[src/rtl/pwm_ctrl.sv]
// Multi-channel PWM slave: zero-wait-state register access, shared prescaler/period counter,
// double-buffered period/duties loaded at period boundaries; pwm_out registered (1 clk lag).
module pwm_ctrl #(
   parameter int         CHANNELS     = 8,
   parameter logic [7:0] RESET_PERIOD = 8'd255
) (
   input  logic                clk,
   input  logic                reset,
   input  logic [31:0]         address_in,
   input  logic                sel_in,
   input  logic                read_in,
   output logic [31:0]         read_value_out,
   input  logic [3:0]          write_mask_in,
   input  logic [31:0]         write_value_in,
   output logic                ready_out,
   output logic [CHANNELS-1:0] pwm_out
);

   localparam logic [2:0] REG_CTRL   = 3'd0;
   localparam logic [2:0] REG_PERIOD = 3'd1;
   localparam logic [2:0] REG_DUTY0  = 3'd2;
   localparam logic [2:0] REG_DUTY1  = 3'd3;
   localparam logic [2:0] REG_STATUS = 3'd4;

   logic                enable_q, enable_d;
   logic [15:0]         prescale_q, prescale_d;
   logic [7:0]          period_sh_q, period_sh_d;
   logic [7:0]          period_act_q, period_act_d;
   logic [7:0]          duty_sh_q [8];
   logic [7:0]          duty_sh_d [8];
   logic [7:0]          duty_act_q [8];
   logic [7:0]          duty_act_d [8];
   logic [15:0]         presc_cnt_q, presc_cnt_d;
   logic [7:0]          counter_q, counter_d;
   logic                pending_q, pending_d;
   logic [CHANNELS-1:0] pwm_q, pwm_d;

   logic [2:0] reg_idx;
   logic       wr_en;
   logic       pd_write;
   logic       run;
   logic       tick;
   logic       boundary;
   logic       unused_bits;

   assign reg_idx     = address_in[4:2];
   assign wr_en       = sel_in && (write_mask_in != 4'b0000);
   assign pd_write    = wr_en && (reg_idx inside {REG_PERIOD, REG_DUTY0, REG_DUTY1});
   assign unused_bits = ^{address_in[31:5], address_in[1:0], read_in};

   // Register writes; duty lanes for channels that do not exist are never stored.
   always_comb begin
      enable_d    = enable_q;
      prescale_d  = prescale_q;
      period_sh_d = period_sh_q;
      duty_sh_d   = duty_sh_q;
      if (wr_en) begin
         case (reg_idx)
            REG_CTRL: begin
               if (write_mask_in[0]) enable_d         = write_value_in[0];
               if (write_mask_in[2]) prescale_d[7:0]  = write_value_in[23:16];
               if (write_mask_in[3]) prescale_d[15:8] = write_value_in[31:24];
            end
            REG_PERIOD: begin
               if (write_mask_in[0]) period_sh_d = write_value_in[7:0];
            end
            REG_DUTY0, REG_DUTY1: begin
               for (int b = 0; b < 4; b++) begin
                  if (write_mask_in[b] && (int'(reg_idx[0]) * 4 + b < CHANNELS))
                     duty_sh_d[{reg_idx[0], 2'(b)}] = write_value_in[8*b +: 8];
               end
            end
            default: ;
         endcase
      end
   end

   // A disabling write stops the timebase at the same edge, so pwm and counter clear immediately.
   assign run      = enable_q && enable_d;
   assign tick     = run && (presc_cnt_q == prescale_q);
   assign boundary = tick && (counter_q == period_act_q);

   always_comb begin
      presc_cnt_d  = presc_cnt_q;
      counter_d    = counter_q;
      period_act_d = period_act_q;
      duty_act_d   = duty_act_q;
      pending_d    = pending_q;
      pwm_d        = '0;
      if (!run) begin
         presc_cnt_d  = '0;
         counter_d    = '0;
         period_act_d = period_sh_q;
         duty_act_d   = duty_sh_q;
         pending_d    = 1'b0;
      end else begin
         presc_cnt_d = tick ? 16'd0 : presc_cnt_q + 16'd1;
         if (tick) counter_d = boundary ? 8'd0 : counter_q + 8'd1;
         if (boundary) begin
            period_act_d = period_sh_q;
            duty_act_d   = duty_sh_q;
         end
         pending_d = pd_write || (pending_q && !boundary);
         for (int i = 0; i < CHANNELS; i++) pwm_d[i] = counter_q < duty_act_q[i];
      end
   end

   always_ff @(posedge clk) begin
      if (reset) begin
         enable_q     <= 1'b0;
         prescale_q   <= '0;
         period_sh_q  <= RESET_PERIOD;
         period_act_q <= RESET_PERIOD;
         for (int i = 0; i < 8; i++) begin
            duty_sh_q[i]  <= '0;
            duty_act_q[i] <= '0;
         end
         presc_cnt_q  <= '0;
         counter_q    <= '0;
         pending_q    <= 1'b0;
         pwm_q        <= '0;
      end else begin
         enable_q     <= enable_d;
         prescale_q   <= prescale_d;
         period_sh_q  <= period_sh_d;
         period_act_q <= period_act_d;
         duty_sh_q    <= duty_sh_d;
         duty_act_q   <= duty_act_d;
         presc_cnt_q  <= presc_cnt_d;
         counter_q    <= counter_d;
         pending_q    <= pending_d;
         pwm_q        <= pwm_d;
      end
   end

   always_comb begin
      read_value_out = '0;
      if (sel_in) begin
         case (reg_idx)
            REG_CTRL:   read_value_out = {prescale_q, 15'd0, enable_q};
            REG_PERIOD: read_value_out = {24'd0, period_sh_q};
            REG_DUTY0:  read_value_out = {duty_sh_q[3], duty_sh_q[2], duty_sh_q[1], duty_sh_q[0]};
            REG_DUTY1:  read_value_out = {duty_sh_q[7], duty_sh_q[6], duty_sh_q[5], duty_sh_q[4]};
            REG_STATUS: read_value_out = {16'd0, counter_q, 7'd0, pending_q};
            default:    read_value_out = '0;
         endcase
      end
   end

   assign ready_out = sel_in;
   assign pwm_out   = pwm_q;

endmodule

[config.mk]
export PLATFORM = ihp-sg13g2
export DESIGN_NAME = pwm_ctrl
export DESIGN_NICKNAME = d
export VERILOG_FILES = /design/src/rtl/pwm_ctrl.sv
export SDC_FILE = /design/constraint.sdc
export NUM_CORES = 1
export LEC_CHECK = 0
export ABC_AREA = 1
export BUFFER_PORTS_ARGS = -buffer_cell sg13g2_buf_2
export CAP_MARGIN = 20
export CORE_UTILIZATION = 45
export DETAILED_ROUTE_END_ITERATION = 8
export PLACE_DENSITY_LB_ADDON = 0.15
export SLEW_MARGIN = 25
export SYNTH_ARGS = -nofsm -noshare
export SYNTH_HDL_FRONTEND = slang
export SYNTH_SLANG_ARGS = --single-unit
export TNS_END_PERCENT = 20
[constraint.sdc]
create_clock -name clk -period 1.9 [get_ports clk]
set_input_delay 0.095 -clock clk [delete_from_list [all_inputs] [get_ports clk]]
set_output_delay 0.095 -clock clk [all_outputs]
set_load 0.01 [all_outputs]
[ihp-sg13g2_excerpts/config.mk]
# Excerpt of ihp-sg13g2/config.mk
# The design's config.mk overrides what is set with ?=.
export DONT_USE_CELLS += \
sg13g2_lgcp_1 \
sg13g2_sighold \
sg13g2_slgcp_1 \
sg13g2_dfrbp_2
export IO_PLACER_V ?= Metal2
export IO_PLACER_H ?= Metal3
export CORE_MARGIN ?= 17.5
export PLACE_DENSITY ?= 0.65
export MIN_ROUTING_LAYER    ?= Metal2
export MAX_ROUTING_LAYER    ?= Metal5
[ihp-sg13g2_excerpts/tech.lef]
# Excerpt of ihp-sg13g2/lef/sg13g2_tech.lef
LAYER Metal1
  TYPE ROUTING ;
  DIRECTION HORIZONTAL ;
  PITCH 0.42 ;
  WIDTH 0.16 ;
END Metal1
LAYER Metal2
  TYPE ROUTING ;
  DIRECTION VERTICAL ;
  PITCH 0.48 ;
  WIDTH 0.20 ;
END Metal2
LAYER Metal3
  TYPE ROUTING ;
  DIRECTION HORIZONTAL ;
  PITCH 0.42 ;
  WIDTH 0.20 ;
END Metal3
LAYER Metal4
  TYPE ROUTING ;
  DIRECTION VERTICAL ;
  PITCH 0.48 ;
  WIDTH 0.20 ;
END Metal4
LAYER Metal5
  TYPE ROUTING ;
  DIRECTION HORIZONTAL ;
  PITCH 0.42 ;
  WIDTH 0.20 ;
END Metal5
# Excerpt of ihp-sg13g2/lef/sg13g2_stdcell.lef
SITE CoreSite
  CLASS CORE ;
  SIZE 0.48 BY 3.78 ;
END CoreSite
[ihp-sg13g2_excerpts/setRC.tcl]
# Excerpt of ihp-sg13g2/setRC.tcl
# kohm/um and pF/um, for estimates until the routed wires are extracted.
set_layer_rc -layer Metal2 -resistance 2.53519E-03 -capacitance 1.69121E-04
set_layer_rc -layer Metal3 -resistance 1.54329E-03 -capacitance 1.82832E-04
set_layer_rc -layer Metal4 -resistance 6.31424E-04 -capacitance 1.66454E-04
set_layer_rc -layer Metal5 -resistance 6.84051E-04 -capacitance 8.57431E-05
set_wire_rc -signal -resistance 2.07259E-03 -capacitance 1.73072E-04
set_wire_rc -clock -resistance 2.48603E-03 -capacitance 1.44812E-04
[ihp-sg13g2_excerpts/cells.lib]
/* An excerpt, not the whole library; the values are those that the flow read. Cells: for some kinds
   of gate, the type with the most instances after synthesis (run 1). It also covers part of the
   worst setup path after layout (run 1). Delay tables are given for some arcs of that path, cut to
   the rows and columns near its slews and loads. Of an arc's conditions, only those that set its
   delay on the path are kept. Everything else is left out. */
/* ihp-sg13g2/lib/sg13g2_stdcell_typ_1p20V_25C.lib */
library (sg13g2_stdcell_typ_1p20V_25C) {
  delay_model : table_lookup;
  capacitive_load_unit (1,pf);
  leakage_power_unit : "1pW";
  time_unit : "1ns";
  voltage_unit : "1V";
  nom_temperature : 25;
  nom_voltage : 1.2;
  operating_conditions (sg13g2_stdcell_typ_1p20V_25C) {
    process : 1;
    temperature : 25;
    voltage : 1.2;
  }
  lu_table_template (TIMING_DELAY_7x7ds1) {
    variable_1 : input_net_transition;
    variable_2 : total_output_net_capacitance;
  }
  cell (sg13g2_a22oi_1) {
    area : 10.8486;
    cell_leakage_power : 138.865;
    pin (Y) {
      direction : "output";
      function : "!((A1*A2)+(B1*B2))";
      max_capacitance : 0.3;
      timing () {
        related_pin : "A2";
        timing_sense : negative_unate;
        timing_type : combinational;
        when : "(A1 * B1)";
        cell_rise (TIMING_DELAY_7x7ds1) {
          index_1 ("0.0186, 0.0966, 0.174");
          index_2 ("0.001, 0.0234");
          values ( \
            "0.0613914, 0.19217", \
            "0.0914372, 0.225951", \
            "0.110246, 0.254308" \
          );
        }
      }
    }
    pin (A1) {
      direction : "input";
      capacitance : 0.00310361;
    }
    pin (A2) {
      direction : "input";
      capacitance : 0.00309569;
    }
    pin (B1) {
      direction : "input";
      capacitance : 0.00303787;
    }
    pin (B2) {
      direction : "input";
      capacitance : 0.00301539;
    }
  }
  cell (sg13g2_buf_1) {
    area : 7.2576;
    pin (X) {
      direction : "output";
      function : "A";
      max_capacitance : 0.3;
      timing () {
        related_pin : "A";
        timing_sense : positive_unate;
        timing_type : combinational;
        cell_fall (TIMING_DELAY_7x7ds1) {
          index_1 ("0.0186, 0.0966, 0.174");
          index_2 ("0.001, 0.0234, 0.039, 0.0648");
          values ( \
            "0.0526983, 0.107891, 0.142774, 0.200168", \
            "0.0854813, 0.142136, 0.177085, 0.234525", \
            "0.105421, 0.163464, 0.198522, 0.256115" \
          );
        }
      }
    }
    pin (A) {
      direction : "input";
      capacitance : 0.00226339;
    }
  }
  cell (sg13g2_dfrbpq_1) {
    area : 48.9888;
    cell_leakage_power : 510.516;
    pin (Q) {
      direction : "output";
      function : "IQ";
      max_capacitance : 0.3;
      timing () {
        related_pin : "CLK";
        timing_sense : non_unate;
        timing_type : rising_edge;
        cell_rise (TIMING_DELAY_7x7ds1) {
          index_1 ("0.0186, 0.0966, 0.174");
          index_2 ("0.001, 0.0234");
          values ( \
            "0.156312, 0.221556", \
            "0.193883, 0.259702", \
            "0.219552, 0.28525" \
          );
        }
      }
    }
    pin (CLK) {
      direction : "input";
      capacitance : 0.00276968;
    }
    pin (D) {
      direction : "input";
      capacitance : 0.00141962;
    }
    pin (RESET_B) {
      direction : "input";
      capacitance : 0.00508666;
    }
    ff (IQ,IQN) {
      clear : "RESET_B'";
      clocked_on : "CLK";
      next_state : "D";
    }
  }
  cell (sg13g2_inv_1) {
    area : 5.4432;
    cell_leakage_power : 63.0032;
    pin (Y) {
      direction : "output";
      function : "!(A)";
      max_capacitance : 0.3;
    }
    pin (A) {
      direction : "input";
      capacitance : 0.00286745;
    }
  }
  cell (sg13g2_nand2_1) {
    area : 7.2576;
    cell_leakage_power : 81.2456;
    pin (Y) {
      direction : "output";
      function : "!(A*B)";
      max_capacitance : 0.3;
    }
    pin (A) {
      direction : "input";
      capacitance : 0.00288593;
    }
    pin (B) {
      direction : "input";
      capacitance : 0.00297812;
    }
  }
  cell (sg13g2_nand4_1) {
    area : 10.8864;
    pin (Y) {
      direction : "output";
      function : "!(A*B*C*D)";
      max_capacitance : 0.3;
      timing () {
        related_pin : "A";
        timing_sense : negative_unate;
        timing_type : combinational;
        cell_fall (TIMING_DELAY_7x7ds1) {
          index_1 ("0.0186, 0.0966, 0.174");
          index_2 ("0.001, 0.0234, 0.039");
          values ( \
            "0.0571422, 0.23621, 0.358715", \
            "0.0832838, 0.269501, 0.392465", \
            "0.101703, 0.302745, 0.426483" \
          );
        }
      }
    }
    pin (A) {
      direction : "input";
      capacitance : 0.00287103;
    }
    pin (B) {
      direction : "input";
      capacitance : 0.00301034;
    }
    pin (C) {
      direction : "input";
      capacitance : 0.00302907;
    }
    pin (D) {
      direction : "input";
      capacitance : 0.00299934;
    }
  }
  cell (sg13g2_nor2_1) {
    area : 7.2576;
    pin (Y) {
      direction : "output";
      function : "!(A+B)";
      max_capacitance : 0.3;
      timing () {
        related_pin : "B";
        timing_sense : negative_unate;
        timing_type : combinational;
        cell_rise (TIMING_DELAY_7x7ds1) {
          index_1 ("0.174, 0.3294");
          index_2 ("0.001, 0.0234, 0.039");
          values ( \
            "0.0706742, 0.236449, 0.327929", \
            "0.0875366, 0.294866, 0.395804" \
          );
        }
      }
    }
    pin (A) {
      direction : "input";
      capacitance : 0.00304068;
    }
    pin (B) {
      direction : "input";
      capacitance : 0.00291906;
    }
  }
  cell (sg13g2_o21ai_1) {
    area : 9.072;
    cell_leakage_power : 126.64;
    pin (Y) {
      direction : "output";
      function : "!((A1+A2)*B1)";
      max_capacitance : 0.3;
    }
    pin (A1) {
      direction : "input";
      capacitance : 0.00337155;
    }
    pin (A2) {
      direction : "input";
      capacitance : 0.0033406;
    }
    pin (B1) {
      direction : "input";
      capacitance : 0.00320963;
    }
  }
  cell (sg13g2_xnor2_1) {
    area : 14.5152;
    pin (Y) {
      direction : "output";
      function : "!(A^B)";
      max_capacitance : 0.3;
      timing () {
        related_pin : "A";
        timing_sense : positive_unate;
        timing_type : combinational;
        when : "B";
        cell_rise (TIMING_DELAY_7x7ds1) {
          index_1 ("0.0966, 0.174, 0.3294");
          index_2 ("0.001, 0.0234");
          values ( \
            "0.10391, 0.172873", \
            "0.125105, 0.195179", \
            "0.155739, 0.228027" \
          );
        }
      }
    }
    pin (A) {
      direction : "input";
      capacitance : 0.00562179;
    }
    pin (B) {
      direction : "input";
      capacitance : 0.00508831;
    }
  }
}
== The excerpt's cells in the synthesized netlist (run 1) ==
{| class="wikitable"
|+ Instances and area
! cell !! count !! area (µm²)
|-
| dfrbpq_1 || 194 || 9,503.8
|-
| inv_1 || 169 || 919.9
|-
| nand2_1 || 147 || 1,066.9
|-
| a22oi_1 || 139 || 1,508.0
|-
| o21ai_1 || 114 || 1,034.2
|-
| buf_1 || 67 || 486.3
|-
| nor2_1 || 54 || 391.9
|-
| nand4_1 || 13 || 141.5
|-
| xnor2_1 || 11 || 159.7
|-
| other types (18) || 217 || 2,199.1
|-
| total || 1,125 || 17,411.2
|}

== Worst setup path after layout (run 1), arc by arc ==
Extracted parasitics: loads include the wires, and delays are computed at the effective capacitance, not at the whole load.

* Path kind: register to register
* Launch clock arrival: 0.3742 ns

{| class="wikitable"
|+ Arcs
! cell !! pins !! transitions !! input wire delay (ns) !! input transition (ns) !! load capacitance (pF) !! arc delay (ns)
|-
| dfrbpq_1 || CLK->Q || rise->rise || 0.0000 || 0.0282 || 0.0221 || 0.2222
|-
| xnor2_1 || A->Y || rise->rise || 0.0004 || 0.0967 || 0.0037 || 0.1121
|-
| nand2_1 || B->Y || rise->fall || 0.0000 || 0.0677 || 0.0082 || 0.0830
|-
| nor4_1 || D->Y || fall->rise || 0.0001 || 0.0648 || 0.0037 || 0.1184
|-
| nand4_1 || A->Y || rise->fall || 0.0000 || 0.1287 || 0.0206 || 0.2593
|-
| nor2_1 || B->Y || fall->rise || 0.0006 || 0.2587 || 0.0091 || 0.1483
|-
| a21oi_1 || A1->Y || rise->fall || 0.0001 || 0.1263 || 0.0054 || 0.0984
|-
| buf_1 || A->X || fall->fall || 0.0000 || 0.0676 || 0.0488 || 0.1851
|-
| buf_1 || A->X || fall->fall || 0.0019 || 0.1556 || 0.0353 || 0.1847
|-
| buf_1 || A->X || fall->fall || 0.0002 || 0.1154 || 0.0081 || 0.1084
|-
| a22oi_1 || A2->Y || fall->rise || 0.0001 || 0.0366 || 0.0041 || 0.0868
|}

* Arrival time: 1.9844 ns
* Data required time: 2.1389 ns
* Slack: 0.1545 ns

==> results.md, run 1 <==
* Status: finished, violations left
* Failing checks: max-fanout violations
* Final Skew at ~0.0083 ns
* Comb pwr share at a little over 4%
* Final WS setup at approximately 0.15 ns
* Xor/xnor share of the synthesized area at 1.917%
* Peak Freq at between 500 and 600 MHz
* Max H-tree Level at 5
* WL Metal2 at slightly above 20 mm
* Post-placement cell count at 1446
* Fill cells at 2044
* Cell Rows at 51
* Die area at 0.05370 mm²
* DRT iter0 DRCs at approximately 440
* Clock power frac at 38.4%
* Leakage Power at between 1000 and 1500 nW
* Sw Share at about 16%
* Metal3 Wirelength at roughly 17 mm
* Post-CTS Setup Bufs at 0
* CTS tree: done
* Worst-skew pair later-pin latency at between 0.3 and 0.4 ns
* Worst-margin pin slew at roughly 0.41 ns
* Worst rel slew slack at a little over four fifths
* Placeable Area at between 0.03 and 0.04 mm²
* Most used DFF post-synth: dfrbpq_1
* Final Slew Violations at 0
* Crit end category: flip-flop
* FF-to-FF setup slack at 0.15 ns
* Area of the multi-input gates at approximately 0.0063 mm²
* I/O Buffers at 82
* ANT nets after route at 0
* DP Worst Slack at approximately 0.19 ns
* CTS Sinks at approximately 190
* Hold Path Class: primary input to flip-flop
* Final setup TNS at 0 ns
* Max-cap violations at 0
* Pwr Density at about 440 mW/mm²
* Vias in the first global route at slightly below 9000
* Number of warnings issued by yosys at 1
* Initial antenna violation count at 0
* Max VDD drop at 6132 µV
* Most used cell, CP: buf_1
* Largest net degree at the start of global routing at 17
* Proportion of synthesized area in mux cells at 0%
* Sequential share of power at 57.5%
* Setup CP Type: flip-flop to flip-flop
* Worst EP required at ~2.1 ns
* Final period utilization at 91.87%
* Synthesis-to-layout area growth at 26.42%
* # Taps at 0
* Simple-gate share of the synthesized area at 12.53%
* Syn Area/Cell at roughly 15 µm²
* Worst Path Arrival at ~2 ns
* Crit-path leading delay family: simple AND/OR/NAND/NOR gates
* Final Cell Area at approximately 0.022 mm²
* Min-delay src: write_mask_in[2]
* Buf/Inv on CP at 3
* Critical R2R Launch: prescale_q[12]
* Gr usage total at a little under a tenth
* Leading cell types in the layout, fill and taps excluded: dfrbpq_1, tiehi, inv_1
* Main combinational cell family by area after synthesis: compound AO/OA/AOI/OAI gates
* Storage cell area at approximately 0.0095 mm²
* Total grt overflow at 0
* Critical-path cell list: xnor2_1, nand2_1, nor4_1, nand4_1, nor2_1, a21oi_1, buf_1, buf_1, buf_1, a22oi_1
* Hold Crit Depth at 3
* Vias per inst at roughly 5.7
* Metal4 wire len at 1.420 mm
* CP Launch Type: flip-flop
* CP max FO at 8
* Worst-path clk slew at around 0.030 ns
* I/O Pins at around 110
* Post-synthesis compound-gate area fraction at 21.86%
* Die H at between 200 and 250 µm
* Sequential-to-total area share from yosys stat at around 55%
* Routed WL per cell at approximately 25 µm
* DR pass1 iterations at 5
* Ratio of cells with drive above 1 in the final layout at about a tenth
* First-pass GRT wire length at 59.37 mm
* Routed Wire Length at approximately 38 mm
* Worst path max stage delay at ~0.26 ns
* Routability cong. at around 0.53
* Die W at approximately 230 µm
* Final non-filler cell total at 1534
* Power Internal at between 8 and 9 mW
* # DRC at 0
* Mapped Area at about 0.017 mm²
* Final Net Count at 1606
* Flops & latches, synth at 194
* Crit path depth at 10
* FF-to-FF path depth at 10
* Post-synthesis cell type count at 27
* Reg2reg end: duty_act_q[36]
* Post-layout min period at 1.746 ns
* CTS Buf Count at 49
* Crit-path slowest cell: nand4_1
* Max-fanout violation count at 1
* Number of diodes at 0
* Crit path from: prescale_q[12]
* Cells after Synth at 1125
* Final Setup Violations at 0
* Routed vias at between 8000 and 9000
* Initial Util at between 40% and 50%
* Hold violation count in the final report at 0
* Root buffer cell: buf_8
* RSZ-0062 raised after global routing: true
* Post-DP Area at 0.01990 mm²
* Crit path to: duty_act_q[36]
* Final HPWL from detailed placement at 29.73 mm
* Net Sw Power at between 1.5 and 2 mW
* Clock Path Buffers at 3
## worst min-delay path by stage
stage | end | slack [ns]
floorplan | prescale_q[2] | 0.19
global placement | duty_act_q[18] | 0.28
detailed placement | duty_sh_q[35] | 0.28
CTS | duty_sh_q[40] | 0.009
global route | duty_sh_q[8] | 0.03
finish | duty_sh_q[47] | 0.02
## stage by stage
step	hold WS (ns)	utilization [%]	total power, mW
finish	0.02168	58.18	9.750
floorplan	0.1945	-	5.859
CTS	0.009310	58.17	9.783
detailed placement	0.2823	52.57	6.001
global placement	0.2807	52.57	5.996
global route	0.02843	58.18	10.02
## sequential cells by signal, indices dropped and copies added, names as in the netlist
name          cells
duty_act_q       64
duty_sh_q        64
presc_cnt_q      16
prescale_q       16
counter_q         8
period_act_q      8
period_sh_q       8
pwm_out           8
enable_q          1
pending_q         1
## cell usage after synthesis, types with 2 or more instances
| master | n | share of area (%) |
|---|---|---|
| nor3_2 | 5 | 0.47 |
| and3_1 | 2 | 0.15 |
| a21oi_1 | 125 | 6.5 |
| nor4_1 | 3 | 0.19 |
| nand3_1 | 11 | 0.57 |
| a221oi_1 | 9 | 0.75 |
| o21ai_1 | 114 | 5.9 |
| dfrbpq_1 | 194 | 55 |
| buf_1 | 67 | 2.8 |
| xor2_1 | 12 | 1.0 |
| nand4_1 | 13 | 0.81 |
| inv_1 | 169 | 5.3 |
| xnor2_1 | 11 | 0.92 |
| nor2_1 | 54 | 2.3 |
| nor2b_1 | 8 | 0.42 |
| a22oi_1 | 139 | 8.7 |
| nand2_1 | 147 | 6.1 |
| nand2_2 | 3 | 0.19 |
| buf_4 | 10 | 0.83 |
| nor3_1 | 22 | 1.1 |
## power by group through the flow
stage | sequential, mW | clock, mW | combinational (mW)
after floorplan | 5.65 | 0 | 0.213
after global placement | 5.66 | 0 | 0.340
after detailed placement | 5.66 | 0 | 0.344
after CTS | 5.61 | 3.78 | 0.392
after global routing | 5.61 | 3.96 | 0.448
final | 5.61 | 3.74 | 0.400
## worst reg2reg max path, stage delays in order, from the launching register on
cell	delay [ns]
dfrbpq_1	0.22
xnor2_1	0.11
nand2_1	0.08
nor4_1	0.12
nand4_1	0.26
nor2_1	0.15
a21oi_1	0.10
buf_1	0.19
buf_1	0.19
buf_1	0.11
a22oi_1	0.09
## routing by layer
metal / vias up / GRT usage (%) / part of all wire, %
Metal4: 2 / 0.1783 / 3.7
Metal1: 4610 / - / -
Metal2: 3887 / 23.78 / 53
Metal3: 232 / 14.86 / 44
Metal5: - / 0 / 0.037
## repair_timing
action / 4_1_cts / 5_1_grt
resized for setup: 0 / 1
hold buffers: 37 / 0
endpoints found under the setup margin: 0 / 4
hold endpoints to repair: 90 / 0
## final cells by class
type                       instances  area share, %
clock inverter                     2        0.04944
timing repair buffer             243          10.56
tie                              194          6.395
clock buffer                      49          6.832
inverter                         171          4.269
multi-input combinational        681          28.74
sequential                       194          43.16
## logic make-up (layout without fill, tap and decap cells)
family,after synthesis,after routing
buffers and inverters,249,465
AOI/OAI and AO/OA,387,387
other,1,194
xor gates and xnor gates,23,23
and+or+nand+nor,271,271
DFF,194,194
Note: power is estimated with default switching activity, not from simulation.
==> inputs of run 2 (changes only) <==
--- a/config.mk
+++ b/config.mk
@@ -8,7 +8,7 @@
 export ABC_AREA = 1
 export BUFFER_PORTS_ARGS = -buffer_cell sg13g2_buf_2
 export CAP_MARGIN = 20
-export CORE_UTILIZATION = 45
+export CORE_UTILIZATION = 58
 export DETAILED_ROUTE_END_ITERATION = 8
 export PLACE_DENSITY_LB_ADDON = 0.15
 export SLEW_MARGIN = 25
==> constraint.sdc (replaced) <==
create_clock -name clk -period 1.65 [get_ports clk]
set_input_delay 0.0825 -clock clk [delete_from_list [all_inputs] [get_ports clk]]
set_output_delay 0.0825 -clock clk [all_outputs]
set_load 0.01 [all_outputs]
==> run 2 against run 1 <==
Against the previous run: the flow still finishes with violations (max-fanout violations); first-iteration DRC count rose by 18%; utilization grew 17 points; total power is 15% higher; clock power increased by 16%; cell count grew 0.59%; die area fell by 19%; clock skew is 0.014 ns higher; sequential share of layout area decreased by 0.21 points; largest power group unchanged.
==> results.md, run 2 (same netlist as run 1, synthesis figures left out) <==
* Die W at between 200 and 250 µm
* Sequential share of power at a little under three fifths
* Worst Path Arrival at approximately 1.8 ns
* Max-cap violations at 0
* Initial Util at 59.25%
* Pwr Density at 508.4 mW/mm²
* Final WS setup at ~0.12 ns
* Final Skew at about 0.022 ns
* CP Launch Type: flip-flop
* Status: finished, violations left
* DRT iter0 DRCs at 521
* Most common cell after layout, fill and taps aside: tiehi
* Die H at 208.3 µm
* Comb pwr share at under 10%
* Final period utilization at between 90% and 100%
* Final Net Count at around 1600
* Worst rel slew slack at a little under 90%
* Total grt overflow at 0
* CTS Buf Count at between 40 and 50
* Regs by FF count: duty_act_q: 64 flops, duty_sh_q: 64 flops
* Power Internal at roughly 9.5 mW
* Root buffer cell: buf_8
* Number of diodes at 0
* Final setup TNS at 0 ns
* Leading cell types in the layout, fill and taps excluded: tiehi, dfrbpq_1, inv_1
* Clock Path Buffers at 3
* Net Sw Power at between 1.5 and 2 mW
* RSZ-0062 raised after global routing: false
* Worst-skew pair later-pin latency at about 0.39 ns
* Max-fanout violation count at 1
* Crit end category: flip-flop
* # DRC at 0
* Routability cong. at between 0.5 and 0.6
* Max H-tree Level at 5
* I/O Pins at 113
* DP Worst Slack at 0.02958 ns
* CP max FO at 4
* Final non-filler cell total at between 1500 and 2000
* Largest net degree at the start of global routing at 17
* I/O Buffers at 82
* Leakage Power at 584.7 nW
* Sw Share at between 10% and 20%
* Fill cells at 1313
* Worst EP required at approximately 1.9 ns
* Final Setup Violations at 0
* Gr usage total at about an eighth
* Peak Freq at roughly 660 MHz
* Final HPWL from detailed placement at between 20 and 30 mm
* Routed WL per cell at about 24 µm
* Clock power frac at a little under two fifths
* Placeable Area at 0.02939 mm²
* Ratio of cells with drive above 1 in the final layout at around 11%
* DR pass1 iterations at 4
* Hold Path Class: primary input to flip-flop
* Hold violation count in the final report at 0
* CTS Sinks at around 190
* Routed Wire Length at approximately 38 mm
* Worst-margin pin slew at between 0.3 and 0.4 ns
* Post-layout min period at between 1.5 and 2 ns
* Routed vias at 8905
* Vias per inst at between 5 and 6
* Final Slew Violations at 0
* # Taps at 0
* Failing checks: max-fanout violations
* Setup CP Type: flip-flop to flip-flop
* Synthesis-to-layout area growth at 27.09%
* ANT nets after route at 0
* Cell Rows at 45
* Vias in the first global route at between 8000 and 9000
* Initial antenna violation count at 0
* Worst-path clk slew at roughly 0.03 ns
* CTS tree: done
* Max VDD drop at 9277 µV
* Post-placement cell count at about 1500
* Die area at approximately 0.043 mm²
* First-pass GRT wire length at around 58 mm
[run 2: cell types whose count changed in the layout (fill, tap and decap cells not counted), moves of 2 or more]
cell,delta
buf_2,+3
buf_4,+6
dfrbpq_1,-2
buf_1,+2
dfrbpq_2,+2
[run 2: final cells by class]
cell class                      count  area, µm²  share of cell area [%]
Tie cell                          194       1408                   6.361
Inverter                          171      939.9                   4.246
Clock buffer                       49       1504                   6.796
Timing Repair Buffer              252       2413                   10.90
Multi-Input combinational cell    681       6350                   28.69
Clock inverter                      2      10.89                 0.04918
Sequential cell                   194       9507                   42.95
[run 2: critical path, cell delays in order, from the launching register on]
cell	delay [ns]
dfrbpq_1	0.23
nand2_2	0.08
nor3_2	0.13
nand4_1	0.22
nor3_2	0.14
nand4_1	0.21
nor3_2	0.19
nand2_2	0.09
nand2b_2	0.04
nor2b_2	0.09
[run 2: routing by layer]
layer	vias up	global-route usage (%)	part of all wire, %	routed length [µm]
Metal5	-	0	0	0
Metal4	0	0.3279	3.9	1457
Metal3	259	19.84	47	17890
Metal2	4028	27.10	49	18330
Metal1	4618	-	-	-
[run 2: power groups by stage]
stage | Sequential [mW] | Clock, mW | Combinational (mW)
2_1_floorplan | 6.50 | 0 | 0.245
3_3_place_gp | 6.51 | 0 | 0.379
3_5_place_dp | 6.52 | 0 | 0.388
4_1_cts | 6.46 | 4.33 | 0.443
5_1_grt | 6.46 | 4.53 | 0.519
6_report | 6.46 | 4.32 | 0.470
[run 2: worst paths after layout]
check | startpoint | end | slack (ns) | cells past startpoint
min | address_in[3] | pending_q | 0.06 | 5
max | presc_cnt_q[0] | presc_cnt_q[15] | 0.12 | 9
max reg2reg | presc_cnt_q[0] | presc_cnt_q[15] | 0.12 | 9
min reg2reg | duty_sh_q[9] | duty_sh_q[9] | 0.30 | 2
[run 2: repair_timing]
| action | in CTS | in global routing |
|---|---|---|
| endpoints found under the setup margin | 0 | 72 |
| hold buffers | 36 | 0 |
| hold endpoints to repair | 93 | 0 |
| setup buffers | 0 | 3 |
| gates resized for setup | 0 | 8 |
[run 2: metrics by stage]
step	hold WS, ns	area (µm²)	total power [mW]	util [%]
floorplan	0.1820	18820	6.746	-
global placement	0.2677	19960	6.893	67.92
detailed placement	0.2718	19960	6.904	67.92
CTS	0.02490	22070	11.23	75.07
global route	0.05363	22130	11.52	75.30
finish	0.05639	22130	11.25	75.30
==> inputs of run 3 (changes only) <==
--- a/config.mk
+++ b/config.mk
@@ -8,8 +8,9 @@
 export ABC_AREA = 1
 export BUFFER_PORTS_ARGS = -buffer_cell sg13g2_buf_2
 export CAP_MARGIN = 20
-export CORE_UTILIZATION = 58
+export CORE_UTILIZATION = 63
 export DETAILED_ROUTE_END_ITERATION = 8
+export GPL_TIMING_DRIVEN = 0
 export PLACE_DENSITY_LB_ADDON = 0.15
 export SLEW_MARGIN = 25
 export SYNTH_ARGS = -nofsm -noshare
==> constraint.sdc (replaced) <==
create_clock -name clk -period 1.9 [get_ports clk]
set_input_delay 0.095 -clock clk [delete_from_list [all_inputs] [get_ports clk]]
set_output_delay 0.095 -clock clk [all_outputs]
set_load 0.01 [all_outputs]
==> run 3 against run 2 <==
Against the previous run: the run still ends with max-fanout violations unresolved; first-iteration DRC count grew 46%; cell count increased by 1.4%; setup slack worse by 0.053 ns; largest power group unchanged.
==> results.md, run 3 (same netlist as run 1, synthesis figures left out) <==
* Leakage Power at around 430 nW
* Synthesis-to-layout area growth at 27.95%
* Fill cells at ~1000
* First-pass GRT wire length at ~68 mm
* Max-cap violations at 0
* DRT iter0 DRCs at between 700 and 800
* FF-to-FF setup slack at between 0.1 and 0.15 ns
* Failing checks: max-fanout violations
* CTS Sinks at roughly 190
* Most used cell, CP: buf_2
* CTS tree: done
* Die area at slightly above 0.04 mm²
* Reg2reg end: period_act_q[1]
* Hold violation count in the final report at 0
* Worst EP required at 1.80 ns
* Worst rel slew slack at between 80% and 90%
* Routed Wire Length at 45.27 mm
* Gr usage total at between 15 and 20%
* # DRC at 0
* Buf/Inv on CP at 7
* Placeable Area at approximately 0.027 mm²
* Worst Path Arrival at 1.73 ns
* Root buffer cell: buf_8
* Hold Path Class: primary input to flip-flop
* Max H-tree Level at 5
* Worst path max stage delay at 0.20 ns
* Final Skew at about 0.0055 ns
* CP max FO at 8
* Vias in the first global route at roughly 9300
* Die H at slightly above 200 µm
* CTS Buf Count at 49
* Final HPWL from detailed placement at roughly 35 mm
* CP Launch Type: primary input
* # Taps at 0
* Vias per inst at 6.122
* Final Setup Violations at 0
* Final setup TNS at 0 ns
* DR pass1 iterations at 5
* Pwr Density at between 400 and 500 mW/mm²
* Post-layout min period at approximately 1.8 ns
* Crit-path leading delay family: buffers and inverters
* Total grt overflow at 0
* Routed vias at 9581
* Worst-margin pin slew at about 0.46 ns
* Routability cong. at around 0.54
* Crit path depth at 11
* Number of diodes at 0
* Critical R2R Launch: counter_q[7]
* Crit path from: address_in[2]
* Max VDD drop at ~17000 µV
* RSZ-0062 raised after global routing: true
* Crit path to: read_value_out[14]
* Ratio of cells with drive above 1 in the final layout at between 10% and 20%
* Worst-path clk slew at about 0.03 ns
* Final Slew Violations at 0
* Final Net Count at 1637
* Max-fanout violation count at 1
* Leading cell types in the layout, fill and taps excluded: dfrbpq_1, tiehi, inv_1
* Cell Rows at 43
* Critical-path cell list: buf_2, inv_1, buf_1, nor2_1, nand2_1, inv_1, buf_1, buf_2, nand2_1, a21oi_1, buf_2
* Die W at roughly 200 µm
* Clock Path Buffers at 3
* ANT nets after route at 0
* Largest net degree at the start of global routing at 17
* Setup CP Type: primary input to output port
* Routed WL per cell at 28.93 µm
* Final non-filler cell total at between 1500 and 2000
* I/O Buffers at 81
* FF-to-FF path depth at 13
* Post-placement cell count at roughly 1500
* Regs by FF count: duty_act_q: 64 flops, duty_sh_q: 64 flops
* I/O Pins at about 110
* Crit end category: output port
* Peak Freq at between 500 and 600 MHz
* Initial Util at 64.71%
* Final period utilization at a little under 100%
* Status: finished, violations left
* Worst-skew pair later-pin latency at around 0.38 ns
* Crit-path slowest cell: buf_1
* Initial antenna violation count at 0
[run 3: changes by cell type in the layout (fill, tap and decap cells not counted), moves of 2 or more]
cell / before / now
dfrbpq_1: 192 / 194
buf_1: 111 / 129
buf_8: 35 / 33
dfrbpq_2: 2 / 0
dlygate4sd3_1: 36 / 34
buf_4: 7 / 15
[run 3: repair_timing]
| item | CTS | global route |
|---|---|---|
| hold buffers | 34 | 0 |
| resized for setup | 1 | 22 |
| endpoints found under the hold margin | 90 | 0 |
| setup buffers | 5 | 2 |
| setup endpoints to repair | 58 | 103 |
| pin swaps | 3 | 2 |
[run 3: tightest hold or removal path, cell delays in order]
cell and delay [ns]:
buf_2 0.07, inv_1 0.10, nand4_1 0.08, o21ai_1 0.04
[run 3: per-layer routing]
| metal | global-route usage [%] | vias up | wire, µm |
|---|---|---|---|
| Metal5 | 0 | - | 52 |
| Metal1 | - | 4663 | - |
| Metal4 | 1.180 | 10 | 3840 |
| Metal2 | 35.26 | 4340 | 20210 |
| Metal3 | 25.28 | 568 | 21170 |
[run 3: how the worst min path moves through the flow]
stage	from	to	slack (ns)	depth (start not counted)
after global routing	address_in[2]	duty_sh_q[39]	0.005	4
after CTS	address_in[2]	duty_sh_q[39]	0.007	4
after detailed placement	write_value_in[22]	prescale_q[6]	0.29	3
after global placement	write_value_in[31]	duty_sh_q[39]	0.28	3
after floorplan	write_value_in[18]	prescale_q[2]	0.19	2
final	address_in[2]	duty_sh_q[39]	0.04	4
[run 3: stage by stage]
step	area, µm²	worst slack, ns	hold slack (ns)	power (mW)	util [%]
after CTS	22220	0.02272	0.007284	9.782	82.53
after detailed placement	20090	-0.2717	0.2858	6.026	74.63
after global routing	22280	-0.03863	0.004624	10.02	82.79
after global placement	19550	0.02367	0.2840	5.989	72.64
final	22280	0.07024	0.04249	9.828	82.79
after floorplan	18820	0.5711	0.1945	5.859	-
[run 3: area by class of cell]
cell class / count / area, µm² / area share [%]
Multi-Input combinational cell: 681 / 6338 / 28.44
Tie cell: 194 / 1408 / 6.318
Sequential cell: 194 / 9504 / 42.65
Clock buffer: 49 / 1504 / 6.750
Timing Repair Buffer: 196 / 1940 / 8.704
Clock inverter: 2 / 10.89 / 0.04885
Buffer: 78 / 640.5 / 2.874
Inverter: 171 / 939.9 / 4.218
[run 3: power breakdown]
group          switching [mW]  total, mW  internal, mW
combinational           0.289      0.445         0.156
sequential             0.0350       5.61          5.58
clock                    1.27       3.77          2.50
total                    1.59       9.83          8.24
